`src/rtl/mem_arb_pkg.sv`:
```
// Shared definitions for the two-port memory arbiter: FSM encoding, default widths, requester indices.
// Build option: MEM_ARB_ROUND_ROBIN_EN (see mem_arbiter.sv).
package mem_arb_pkg;

    typedef enum logic [1:0] {
        IDLE  = 2'd0,
        ISSUE = 2'd1,
        RESP  = 2'd2
    } state_t;

    localparam int DEF_ADDR_W = 2;
    localparam int DEF_DATA_W = 8;

    localparam logic REQ0 = 1'b0;
    localparam logic REQ1 = 1'b1;

endpackage

```
`src/rtl/mem_arb_pick.sv`:
```
// Combinational grant selector for the two requesters.
// MEM_ARB_ROUND_ROBIN_EN defined: contention goes to the loser of the last grant; otherwise requester 0 wins.
module mem_arb_pick
    import mem_arb_pkg::*;
(
    input  logic valid0,
    input  logic valid1,
`ifdef MEM_ARB_ROUND_ROBIN_EN
    input  logic last_grant,
`endif
    output logic grant,
    output logic any_valid
);

    // NOTE: every combinational output gets a default before any branch so no latch is inferred.
    always_comb begin
        grant     = REQ0;
        any_valid = valid0 | valid1;
`ifdef MEM_ARB_ROUND_ROBIN_EN
        if (valid0 && valid1) begin
            grant = ~last_grant;
        end else if (valid1) begin
            grant = REQ1;
        end
`else
        if (!valid0 && valid1) begin
            grant = REQ1;
        end
`endif
    end

endmodule

```
`src/rtl/mem_arbiter.sv`:
```
// Two-port arbiter/sequencer in front of the 4x8 register memory; each transaction runs IDLE -> ISSUE -> RESP.
// Build option: MEM_ARB_ROUND_ROBIN_EN selects round-robin contention; undefined gives requester 0 fixed priority.
module mem_arbiter
    import mem_arb_pkg::*;
#(
    parameter int ADDR_W = DEF_ADDR_W,
    parameter int DATA_W = DEF_DATA_W
) (
    input  logic              clock,
    input  logic              reset,

    input  logic              req0_valid,
    output logic              req0_ready,
    input  logic              req0_wr,
    input  logic [ADDR_W-1:0] req0_addr,
    input  logic [DATA_W-1:0] req0_wdata,

    input  logic              req1_valid,
    output logic              req1_ready,
    input  logic              req1_wr,
    input  logic [ADDR_W-1:0] req1_addr,
    input  logic [DATA_W-1:0] req1_wdata,

    output logic              rsp0_valid,
    output logic [DATA_W-1:0] rsp0_rdata,
    output logic              rsp1_valid,
    output logic [DATA_W-1:0] rsp1_rdata,

    output logic              mem_wr,
    output logic [ADDR_W-1:0] mem_addr,
    output logic [DATA_W-1:0] mem_din,
    input  logic [DATA_W-1:0] mem_dout,

    output logic              busy
);

    state_t state, state_next;

    logic              cmd_wr;
    logic [ADDR_W-1:0] cmd_addr;
    logic [DATA_W-1:0] cmd_wdata;
    logic              cmd_grant;

    logic grant;
    logic any_valid;
    logic accept;

`ifdef MEM_ARB_ROUND_ROBIN_EN
    logic last_grant;

    mem_arb_pick u_pick (
        .valid0     (req0_valid),
        .valid1     (req1_valid),
        .last_grant (last_grant),
        .grant      (grant),
        .any_valid  (any_valid)
    );

    // Starts at requester 1 so requester 0 wins the first contest.
    always_ff @(posedge clock) begin
        if (!reset) begin
            last_grant <= REQ1;
        end else if (accept) begin
            last_grant <= grant;
        end
    end
`else
    mem_arb_pick u_pick (
        .valid0    (req0_valid),
        .valid1    (req1_valid),
        .grant     (grant),
        .any_valid (any_valid)
    );
`endif

    // Ready is only ever raised for a requester whose valid is high, so either ready means a handshake.
    assign accept = req0_ready | req1_ready;
    assign busy   = (state != IDLE);

    // NOTE: sequential state uses non-blocking assignments so all registers update together at the edge.
    always_ff @(posedge clock) begin
        if (!reset) begin
            state <= IDLE;
        end else begin
            state <= state_next;
        end
    end

    // NOTE: the command latch is reset too, so mem_addr stays clean if reset lands mid-transaction.
    always_ff @(posedge clock) begin
        if (!reset) begin
            cmd_wr    <= 1'b0;
            cmd_addr  <= '0;
            cmd_wdata <= '0;
            cmd_grant <= REQ0;
        end else if (accept) begin
            cmd_grant <= grant;
            if (grant == REQ1) begin
                cmd_wr    <= req1_wr;
                cmd_addr  <= req1_addr;
                cmd_wdata <= req1_wdata;
            end else begin
                cmd_wr    <= req0_wr;
                cmd_addr  <= req0_addr;
                cmd_wdata <= req0_wdata;
            end
        end
    end

    always_comb begin
        state_next = state;
        req0_ready = 1'b0;
        req1_ready = 1'b0;
        rsp0_valid = 1'b0;
        rsp1_valid = 1'b0;
        rsp0_rdata = '0;
        rsp1_rdata = '0;
        mem_wr     = 1'b0;
        mem_addr   = '0;
        mem_din    = '0;

        case (state)
            IDLE: begin
                // Gating on reset keeps a valid asserted during reset from being accepted.
                if (reset && any_valid) begin
                    req0_ready = (grant == REQ0);
                    req1_ready = (grant == REQ1);
                    state_next = ISSUE;
                end
            end
            ISSUE: begin
                mem_wr     = cmd_wr;
                mem_addr   = cmd_addr;
                mem_din    = cmd_wdata;
                state_next = RESP;
            end
            RESP: begin
                mem_addr   = cmd_addr;
                state_next = IDLE;
                // A reset arriving in this cycle drops the response entirely.
                if (reset) begin
                    if (cmd_grant == REQ1) begin
                        rsp1_valid = 1'b1;
                        rsp1_rdata = cmd_wr ? '0 : mem_dout;
                    end else begin
                        rsp0_valid = 1'b1;
                        rsp0_rdata = cmd_wr ? '0 : mem_dout;
                    end
                end
            end
            default: begin
                state_next = IDLE;
            end
        endcase
    end

endmodule

```
`config.mk`:
```
export PLATFORM = asap7
export DESIGN_NAME = mem_arbiter
export DESIGN_NICKNAME = d
export VERILOG_FILES = /design/src/rtl/mem_arb_pkg.sv /design/src/rtl/mem_arb_pick.sv /design/src/rtl/mem_arbiter.sv
export SDC_FILE = /design/constraint.sdc
export NUM_CORES = 1
export LEC_CHECK = 0
export ABC_AREA = 0
export BUFFER_PORTS_ARGS = -buffer_cell BUFx2_ASAP7_75t_R
export CAP_MARGIN = 30
export CORE_MARGIN = 2
export CORE_UTILIZATION = 39
export CORNER = BC
export DETAILED_ROUTE_END_ITERATION = 10
export PLACE_DENSITY = 0.78
export SLEW_MARGIN = 20
export SYNTH_ARGS = -nofsm -noshare
export SYNTH_HDL_FRONTEND = slang
export SYNTH_SLANG_ARGS = --single-unit
export TNS_END_PERCENT = 20
```
`constraint.sdc`:
```
# times in ps, capacitances in fF
create_clock -name clock -period 140 [get_ports clock]
set_input_delay 14 -clock clock [delete_from_list [all_inputs] [get_ports clock]]
set_output_delay 14 -clock clock [all_outputs]
set_load 0.5 [all_outputs]
```
Word-level counts from Yosys, hierarchy flattened
Cells that the tools add are included.
Word-level totals
  flip-flop bits (word level): 14
  input port bits: 34
  logic and storage cells: 43
  output and inout bits: 32
Operators by class
  bitwise logic cells: 3
  multiplexer cells: 26
  reduce and logical (&&, ||, !) cells: 6
  eq/ne operators: 3
Operators by type and width (number)
  $mux W8: 9
  $mux W1: 13
  $mux W2: 3
  $pmux W2 S2: 1
  $eq A2 B1 Y1 const B: 1
  $eq A2 B2 Y1 const B: 1
  $logic_and A1 B1 Y1: 2
  $logic_not A2 Y1: 1
  $ne A2 B2 Y1 const B: 1
  $or A1 B1 Y1: 2
  $reduce_bool A2 Y1: 1
  $reduce_or A2 Y1: 1
  $logic_not A1 Y1: 1
  $not A1 Y1: 1

Logic depth before layout (Yosys ltp)
Gate-level depths: netlist of the first run.
  depth after elaboration: 7
  depth in mapped cells: 5
  depth with buffers taken out: 4

Hierarchy
A second synthesis of the first run with hierarchy kept.
Second synthesis, totals
  cells, all modules: 116
  area, all modules: 13.764 um2
Modules (own cells, without submodules)
  mem_arbiter: area each 13.472 um2, cells each 113, seq. area each 4.082 um2, instances 1
  mem_arb_pick: area each 0.292 um2, cells each 3, seq. area each 0.000 um2, instances 1

Worst setup path before layout of the first run
Ideal clock, no wire load.
  kind: register -> register
  start: register state[0]
  end: register cmd_addr[0]
  data required time: 124.9 ps
  library setup time: 15.1 ps
  path buffers: 1
  cell stages (with the launch flop): 5
  slack: -0.8 ps
  clock period less this slack: 140.8 ps
  arrival time: 125.7 ps
  cells stage by stage: DFFHQNx1 AND3x1 OA21x2 BUFx6f AO22x2
On the way
  cells in the longest elaborated chain, start to end: 3
  elaborated cells on any way between the ends: 4
  those cells by class: mux (2); bitwise (1); reduce/logical (1)
Ends and longest elaborated chain
  start, declared: RTL line mem_arbiter.sv:37  | state_t state, state_next;
  start signal, assigned: RTL line mem_arbiter.sv:85  | state <= state_next;
  $logic_not A2 Y1 *: RTL line mem_arbiter.sv:122  | case (state)
  $mux W1: RTL line mem_arbiter.sv:122
  $or A1 B1 Y1 *: RTL line mem_arbiter.sv:77  | assign accept = req0_ready | req1_ready;
  end signal, assigned: RTL line mem_arbiter.sv:100  | cmd_addr <= req1_addr;
  end signal, assigned: RTL line mem_arbiter.sv:104  | cmd_addr <= req0_addr;
  end, declared: RTL line mem_arbiter.sv:40  | logic [ADDR_W-1:0] cmd_addr;
Every way passes the cells marked *; elsewhere a longest branch is shown, timed or not.
A chain may end at the register's enable or synchronous reset.

Worst setup path after layout of the first run
  start: register state[0]
  end: output port req1_ready
On the way
  cells in the longest elaborated chain, start to end: 2
Ends and longest elaborated chain
  $logic_not A2 Y1: RTL line mem_arbiter.sv:122
  $mux W1: RTL line mem_arbiter.sv:122
  end, declared: RTL line mem_arbiter.sv:19  | output logic req1_ready,
No other way between the ends.

==> metrics.txt, run 1 <==
NumNets Final 222; final wirelength 431 µm; Post-Route Skew 1.30 ps; IO Pins 66; die height 9.75 µm; clk slew on worst S/H paths 20 ps; relative slew slack 79.5%; FF+latch count, synth 14; CP Capture Type output port; R2R depth 4; Clock Latency Late Sink 31 ps; Synth area leaders DFFHQNx1 32%, AND3x1 27%, AO22x2 11%, AO21x1 7.5%, INVx1 5.8%; Filler cells 179; Hold Path Stages 3; Max Fanout on Critical Path 8; CTS Buf Count 3; first-pass GRT wire length 646 µm; Fin. Hold Viols 0; final worst path period share 122%; final setup margin -30.4 ps; port bufs 65; library cells used by synthesis 16; Worst Hold Class in -> reg; GR Layer Usage M4 2.04%; Top FF cell, synth DFFHQNx1; CORE AREA 30.6 µm²; M2 usage 8.03%; synthesized area per cell 0.113 µm²; Synth top area share 31.7%; total grt overflow 0; Detail Placement HPWL 360 µm; post-layout util 65.0%; Global Route Usage Sum 5.28%; largest net degree at the start of global routing 17; Design Power 401 µW; clk sinks 14; share of cells above drive strength 1 53.5%; vias in the first global route 1296; MaxCap Viol Count 0; Startpoint Class flop; Synth Net Count 148; Lkg Pwr 0.0129 µW; gr busiest metal M3; Finished Layout Cells 227; DR pass1 iterations 2; hold slack 5.87 ps; Starting Density 42.0%; H-tree levels 1; Final Cell Area 19.9 µm²; routed via count 1358; M3 usage 11.2%; routability cong. 0.519; cell accounting for the most synthesized area DFFHQNx1; Tmin final 170 ps; Netlist Area Pre-Place 12.9 µm²; CTS root buf BUFx2; Synthesis Warnings 1; Crit Path Category reg -> out; sequential area share after synthesis 31.7%; CTS tree built; top post-synthesis cells by count 39 x AND3x1, 17 x INVx1, 14 x DFFHQNx1, 11 x AO21x1, 10 x AO22x2; FP Rows 20; DIE WIDTH 9.75 µm; Setup-failing EPs final 32; post-place instance area 18.6 µm²; RSZ-0062 raised after global routing yes; top-count cell post-synth AND3x1; Max Clock Freq 5.87 GHz; layout overhead on the synthesized area 54.7%; Routed Antenna Nets 0; ant diodes 0; die area 95.0 µm²; Pwr Density 20200 nW/µm²; Iter 0 DRT Violations 21; Residual DRC 0; status complete, but fails checks; WP data required 126 ps; Peak VDD IR 0.0104 V; Synth Instances 114; placed insts 216; routed vias/inst 5.98; worst-margin pin slew 65.7 ps; Slew Limit Fails 0; deepest clock path buffer count 2; CP Data Arrival Time 156 ps; routed len/inst 1.90 µm; failing checks setup timing; Async S/R FF share, synth 0%
==> kinds of logic after synthesis <==
| group | synth area share [%] |
|---|---|
| AOI/OAI and AO/OA | 22.3 |
| and+or+nand+nor | 32.2 |
| DFF | 31.7 |
| xor gates and xnor gates | 1.25 |
| buffers and inverters | 12.6 |
==> registers in the layout, summed over array words and instances, names as in the netlist <==
signal,count
cmd_wdata,8
cmd_addr,2
state,2
cmd_grant,1
cmd_wr,1
==> routing by layer <==
layer,routed length (µm),up-vias
M1,-,547
M2,116,640
M3,216,112
M4,41,59
M5,57,0
M6,0,0
M7,0,-
==> final timing paths <==
| check | from | to | slack, ps |
|---|---|---|---|
| setup / recovery | state[0] | req1_ready | -30 |
| hold / removal | req0_addr[1] | cmd_addr[1] | 6 |
| setup reg to reg | state[0] | cmd_grant | 2 |
| hold reg to reg | cmd_wdata[5] | cmd_wdata[5] | 45 |
==> cell usage in the layout, fill, tap and decap left out <==
cell type / synthesis / layout
OA21x2: 2 / 2
AO32x1: 1 / 1
NOR2x1: 3 / 3
DFFHQNx1: 14 / 13
BUFx4f: 0 / 1
AND4x2: 0 / 2
BUFx3: 5 / 21
NAND2x1: 2 / 1
INVx4: 0 / 1
NAND2x2: 0 / 1
AO21x1: 11 / 11
AO22x2: 10 / 10
AO22x1: 1 / 1
BUFx6f: 1 / 2
BUFx2: 4 / 57
AND3x1: 39 / 39
INVx1: 17 / 16
XNOR2x2: 1 / 1
AND2x2: 1 / 1
AND4x1: 2 / 2
DFFHQNx2: 0 / 1
==> per-stage QoR <==
| step | worst slack (ps) | setup TNS [ps] |
|---|---|---|
| after floorplan | 0.682 | 0 |
| after global placement | 0.399 | 0 |
| after detailed placement | -2.60 | -28.9 |
| after CTS | -30.5 | -811 |
| after global routing | -34.8 | -925 |
| final | -30.4 | -777 |
==> worst max-delay path, cell delays in order, from the launching register on <==
cell and delay, ps:
DFFHQNx2 54, AND3x1 24, BUFx3 15, AND3x1 18
BUFx3 12
==> report_power, final <==
group	internal [µW]	switching [µW]
Sequential	169	7.34
Combinational	69.7	58.0
Clock	46.1	51.0
Total	285	116
==> layout make-up <==
class / count / area, µm² / share of cell area [%]
Timing Repair Buffer: 77 / 6.07 / 30.5
Multi-Input combinational cell: 75 / 7.46 / 37.5
Clock buffer: 4 / 0.335 / 1.68
Tap cell: 40 / 1.17 / 5.86
Inverter: 17 / 0.787 / 3.95
Sequential cell: 14 / 4.10 / 20.6
==> what timing repair did <==
item / in CTS / in global routing
setup buffers: 3 / 1
hold endpoints to repair: 1 / 0
setup endpoints to repair: 31 / 44
cloned: 1 / 1
pin swaps: 2 / 14
gates resized for setup: 13 / 7
hold buffers: 1 / 0
(Power assumes the default switching activity.)
==> inputs of run 2 (changes only) <==
--- a/config.mk
+++ b/config.mk
@@ -9,10 +9,10 @@
 export BUFFER_PORTS_ARGS = -buffer_cell BUFx2_ASAP7_75t_R
 export CAP_MARGIN = 30
 export CORE_MARGIN = 2
-export CORE_UTILIZATION = 39
+export CORE_UTILIZATION = 47
 export CORNER = BC
 export DETAILED_ROUTE_END_ITERATION = 10
-export PLACE_DENSITY = 0.78
+export PLACE_DENSITY = 0.87
 export SLEW_MARGIN = 20
 export SYNTH_ARGS = -nofsm -noshare
 export SYNTH_HDL_FRONTEND = slang
==> constraint.sdc (replaced) <==
# times in ps, capacitances in fF
create_clock -name clock -period 200 [get_ports clock]
set_input_delay 20 -clock clock [delete_from_list [all_inputs] [get_ports clock]]
set_output_delay 20 -clock clock [all_outputs]
set_load 0.5 [all_outputs]
==> metrics.txt, run 2 (synthesis gave the netlist of run 1 again) <==
worst r2r dst cmd_addr[0]; Post-Route Skew 0.979 ps (-0.324 ps); Pwr Density 14700 nW/µm² (-27%); Seq pwr share 47.1% (+3.1 points); Slew Limit Fails 0 (unchanged); Filler cells 154 (-14%); combinational share of power 27.4% (-4.4 points); CP Data Arrival Time 171 ps (+14 ps); DIE WIDTH 9.23 µm (-5.3%); worst r2r src state[1]; R2R depth 4 (unchanged); routed len/inst 1.96 µm (+3.1%); hold path start reset; WP data required 180 ps (+54 ps); CTS root buf BUFx2; clk sinks 14 (unchanged); Lkg Pwr 0.0111 µW (-14%); Detail Placement HPWL 355 µm (-1.3%); status finished clean; Startpoint Class flop; crit-path cells INVx1 -> AND4x2 -> AND3x1 -> BUFx2; Sw Pwr 78.7 µW (-32%); commonest non-fill, non-tap cell in the layout BUFx2; die area 85.2 µm² (-10%); Tmin final 191 ps; routed wl M4 36 µm (-12%); largest net degree at the start of global routing 18 (+1); RSZ-0062 raised after global routing no; clk slew on worst S/H paths 19 ps (about the same); CP max stage delay 54 ps (about the same); Pint 191 µW (-33%); CTS Buf Count 3 (unchanged); sw frac 29.2% (+0.22 points); Iter 0 DRT Violations 47 (+120%); Global Route Usage Sum 5.74% (+0.46 points); first-pass GRT wire length 635 µm (-1.7%); Design Power 269 µW (-33%); final worst path period share 95.4%; M3 WL 210 µm (-2.8%); CTS tree built; Starting Density 51.6% (+9.6 points); sum of negative setup slack 0 ps (+777 ps); layout overhead on the synthesized area 42.5%; Worst Hold Class in -> reg; Reg2Reg Setup Slack 48 ps (+46 ps); Hold Path Stages 2 (-1); routed via count 1298 (-4.4%); Residual DRC 0 (unchanged); most frequent cells in the layout 68 x BUFx2, 39 x AND3x1, 17 x INVx1, 13 x DFFHQNx1, 11 x AO21x1; final wirelength 413 µm (-4.2%); deepest clock path buffer count 2 (unchanged); M2 WL 114 µm (-1.7%); Max Fanout on Critical Path 9 (+1); port bufs 65 (unchanged); total grt overflow 0 (unchanged); relative slew slack 72.5% (-6.9 points); post-CTS sizing 0 (-13); H-tree levels 1 (unchanged); share of cells above drive strength 1 50.3% (-3.2 points); DR pass1 iterations 3 (+1); routed vias/inst 6.15 (+2.8%); routability cong. 0.498 (-4.0%); Fin. Hold Viols 0 (unchanged); MaxCap Viol Count 0 (unchanged); register with the most flip-flops cmd_wdata; worst-margin pin slew 87.9 ps (+22.2 ps); hold_buf cts 0 (-1); Max Clock Freq 5.24 GHz; Peak VDD IR 0.00745 V (-28%); CP Capture Type output port; vias in the first global route 1288 (-0.62%); Setup-failing EPs final 0 (-100%); Crit-path slowest cell DFFHQNx2; Hold EP state[1]; Clock Power Share 25.5% (+1.3 points); IO Pins 66 (unchanged); FP Rows 18 (-10%); biggest registers after layout cmd_wdata x8, cmd_addr x2, state x2; Routed Antenna Nets 0 (unchanged); die height 9.23 µm (-5.3%); CORE AREA 24.9 µm² (-19%); NumNets Final 210 (-5.4%); number of flip-flops in the largest register 8 (unchanged); post-CTS setup buffers 0 (-3); Clock Latency Late Sink 31 ps (about the same); Crit Path Category reg -> out; ant diodes 0 (unchanged)
==> run 2: per-layer routing <==
layer  global-route usage [%]  share of wire, %
M3                       12.5                51
M2                       8.64                28
M6                          0                 0
M5                       4.65                13
M4                       2.16               8.7
M7                          0                 0
==> run 2: worst max path at each step <==
| stage | from | endpoint | slack (ps) | cells after the start |
|---|---|---|---|---|
| floorplan | state[0] | cmd_addr[0] | 59 | 4 |
| global placement | state[1] | rsp0_rdata[5] | 44 | 4 |
| detailed placement | state[1] | rsp1_rdata[7] | 38 | 4 |
| CTS | state[1] | rsp1_rdata[7] | 1 | 4 |
| global route | state[1] | rsp1_rdata[7] | 3 | 4 |
| finish | state[1] | rsp1_rdata[7] | 9 | 4 |
==> run 2: metrics by stage <==
step / setup slack (ps) / area [µm²] / cells / utilization (%) / hold slack, ps
2_1_floorplan: 59.2 / 12.9 / 114 / - / 20.6
3_3_place_gp: 43.5 / 18.0 / 207 / 72.0 / 40.0
3_5_place_dp: 38.5 / 18.0 / 207 / 72.0 / 40.0
4_1_cts: 1.32 / 18.3 / 211 / 73.4 / 3.98
5_1_grt: 3.18 / 18.3 / 211 / 73.6 / 6.30
6_report: 9.20 / 18.3 / 211 / 73.6 / 6.51
==> run 2: worst max-delay path: cells and delay by family (launching register included) <==
kind | cells | cell delay [ps]
and+or+nand+nor | 2 | 57
DFF | 1 | 54
buffers and inverters | 2 | 27
==> run 2: power groups by stage <==
stage / sequential, µW / combinational, µW / clock [µW]
after detailed placement: 131 / 73.9 / 0
after CTS: 127 / 74.0 / 68.8
after floorplan: 127 / 53.2 / 0
after global placement: 130 / 72.7 / 0
final: 127 / 73.9 / 68.7
after global routing: 128 / 77.3 / 71.2
==> run 2: final cells by class <==
type | instances | area (µm²) | area share (%)
inverters | 17 | 0.744 | 4.05
multi-input cells | 73 | 7.20 | 39.3
repair buffers | 67 | 4.91 | 26.8
clock buffers | 4 | 0.335 | 1.83
flip-flops and latches | 14 | 4.10 | 22.3
well taps | 36 | 1.05 | 5.72
==> inputs of run 3 (changes only) <==
--- a/config.mk
+++ b/config.mk
@@ -12,7 +12,8 @@
 export CORE_UTILIZATION = 47
 export CORNER = BC
 export DETAILED_ROUTE_END_ITERATION = 10
-export PLACE_DENSITY = 0.87
+export PLACE_DENSITY = 0.86
+export REMOVE_ABC_BUFFERS = 1
 export SLEW_MARGIN = 20
 export SYNTH_ARGS = -nofsm -noshare
 export SYNTH_HDL_FRONTEND = slang
==> metrics.txt, run 3 (synthesis gave the netlist of run 1 again) <==
routed vias/inst 6.08 (-1.2%); CTS Buf Count 3 (unchanged); sum of negative setup slack 0 ps (unchanged); ant diodes 0 (unchanged); Routed Antenna Nets 0 (unchanged); worst-margin pin slew 83.1 ps (-4.81 ps); Startpoint Class flop; Peak VDD IR 0.00882 V (+18%); final worst path period share 95.7% (+0.33 points); CORE AREA 24.9 µm² (unchanged); CP Capture Type output port; Filler cells 141 (-8.4%); layout overhead on the synthesized area 42.5% (unchanged); post-layout util 73.6% (unchanged); post-CTS setup buffers 0 (unchanged); CTS tree built; Slew Limit Fails 0 (unchanged); commonest non-fill, non-tap cell in the layout BUFx2; Starting Density 51.6% (unchanged); DIE WIDTH 9.23 µm (unchanged); CTS root buf BUFx2; Residual DRC 0 (unchanged); Crit-path slowest cell DFFHQNx2; Lkg Pwr 0.0111 µW (unchanged); CP Data Arrival Time 171 ps (about the same); first-pass GRT wire length 612 µm (-3.6%); die area 85.2 µm² (unchanged); final wirelength 404 µm (-2.2%); FP Rows 18 (unchanged); WP data required 180 ps (about the same); Iter 0 DRT Violations 12 (-74%); deepest clock path buffer count 2 (unchanged); largest net degree at the start of global routing 18 (unchanged); routed len/inst 1.91 µm (-2.2%); Setup-failing EPs final 0 (unchanged); DR pass1 iterations 3 (unchanged); most frequent cells in the layout 68 x BUFx2, 39 x AND3x1, 17 x INVx1, 13 x DFFHQNx1, 11 x AO21x1; Crit Path Category reg -> out; H-tree levels 1 (unchanged); clk slew on worst S/H paths 20 ps (about the same); crit-path cells INVx1 -> AND4x2 -> AND3x1 -> BUFx2; Global Route Usage Sum 5.61% (-0.13 points); Setup WS pre-CTS 39.1 ps (+0.577 ps); CP max stage delay 55 ps (about the same); final setup margin 8.54 ps (-0.660 ps); IO Pins 66 (unchanged); vias in the first global route 1250 (-3.0%); relative slew slack 74.0% (+1.5 points); Worst Hold Class in -> reg; total grt overflow 0 (unchanged); share of cells above drive strength 1 50.3% (unchanged); Clock Latency Late Sink 32 ps (about the same); Fin. Hold Viols 0 (unchanged); Detail Placement HPWL 348 µm (-2.1%); MaxCap Viol Count 0 (unchanged); register with the most flip-flops cmd_wdata; hold slack 5.24 ps (-1.27 ps); Tmin final 191 ps (+0.660 ps); NumNets Final 210 (unchanged); die height 9.23 µm (unchanged); routability cong. 0.507 (+1.8%); clk sinks 14 (unchanged); Post-Route Skew 2.07 ps (+1.09 ps); status finished clean; Pwr Density 14700 nW/µm² (-0.16%); RSZ-0062 raised after global routing no; biggest registers after layout cmd_wdata x8, cmd_addr x2, state x2; routed via count 1283 (-1.2%); Max Clock Freq 5.22 GHz (-0.34%); port bufs 65 (unchanged); hold_buf cts 0 (unchanged); number of flip-flops in the largest register 8 (unchanged); Max Fanout on Critical Path 9 (unchanged)
run 3: cell counts in the layout (fill, tap and decap cells not counted):
Identical to the previous run, type by type.
run 3: path summary, 6_finish.rpt:
kind,startpoint,endpoint,slack (ps),cells past startpoint
min reg2reg,cmd_wdata[6],cmd_wdata[6],45,2
max,state[1],rsp0_rdata[0],9,4
max reg2reg,state[1],cmd_wdata[0],46,4
min,reset,state[1],5,2
run 3: stage by stage:
step,instances,power [µW],area (µm²)
3_3_place_gp,207,203,18.0
6_report,211,269,18.3
3_5_place_dp,207,204,18.0
4_1_cts,211,269,18.3
5_1_grt,211,276,18.3
2_1_floorplan,104,172,12.0
run 3: report_power, final:
| part | total, µW | leakage [µW] | switching, µW | internal [µW] |
|---|---|---|---|---|
| sequential | 127 | 0.00231 | 8.37 | 118 |
| clock | 68.6 | 0.000217 | 36.3 | 32.3 |
| combinational | 73.6 | 0.00860 | 33.6 | 40.0 |
run 3: metal layers:
layer,vias up,routed length (µm),track usage [%]
M7,-,0,0
M6,0,0,0
M5,0,49,4.08
M4,48,43,3.70
M3,91,192,11.3
M2,627,119,8.50
M1,517,-,-
run 3: cell type report:
type,count,area (µm²),share of cell area (%)
Inverter,17,0.744,4.05
Clock buffer,4,0.335,1.83
Sequential cell,14,4.10,22.3
Timing Repair Buffer,67,4.91,26.8
Multi-Input combinational cell,73,7.20,39.3
Tap cell,36,1.05,5.72
run 3: worst max-delay path: cells and delay by family (launching register included):
family | cells | cell delay (ps)
and+or+nand+nor | 2 | 57
buffers and inverters | 2 | 27
DFF | 1 | 55
run 3: repair_timing:
| action | CTS | global route |
|---|---|---|
| resized for setup | 0 | 3 |
| endpoints found under the hold margin | 0 | 0 |
| endpoints found under the setup margin | 0 | 16 |
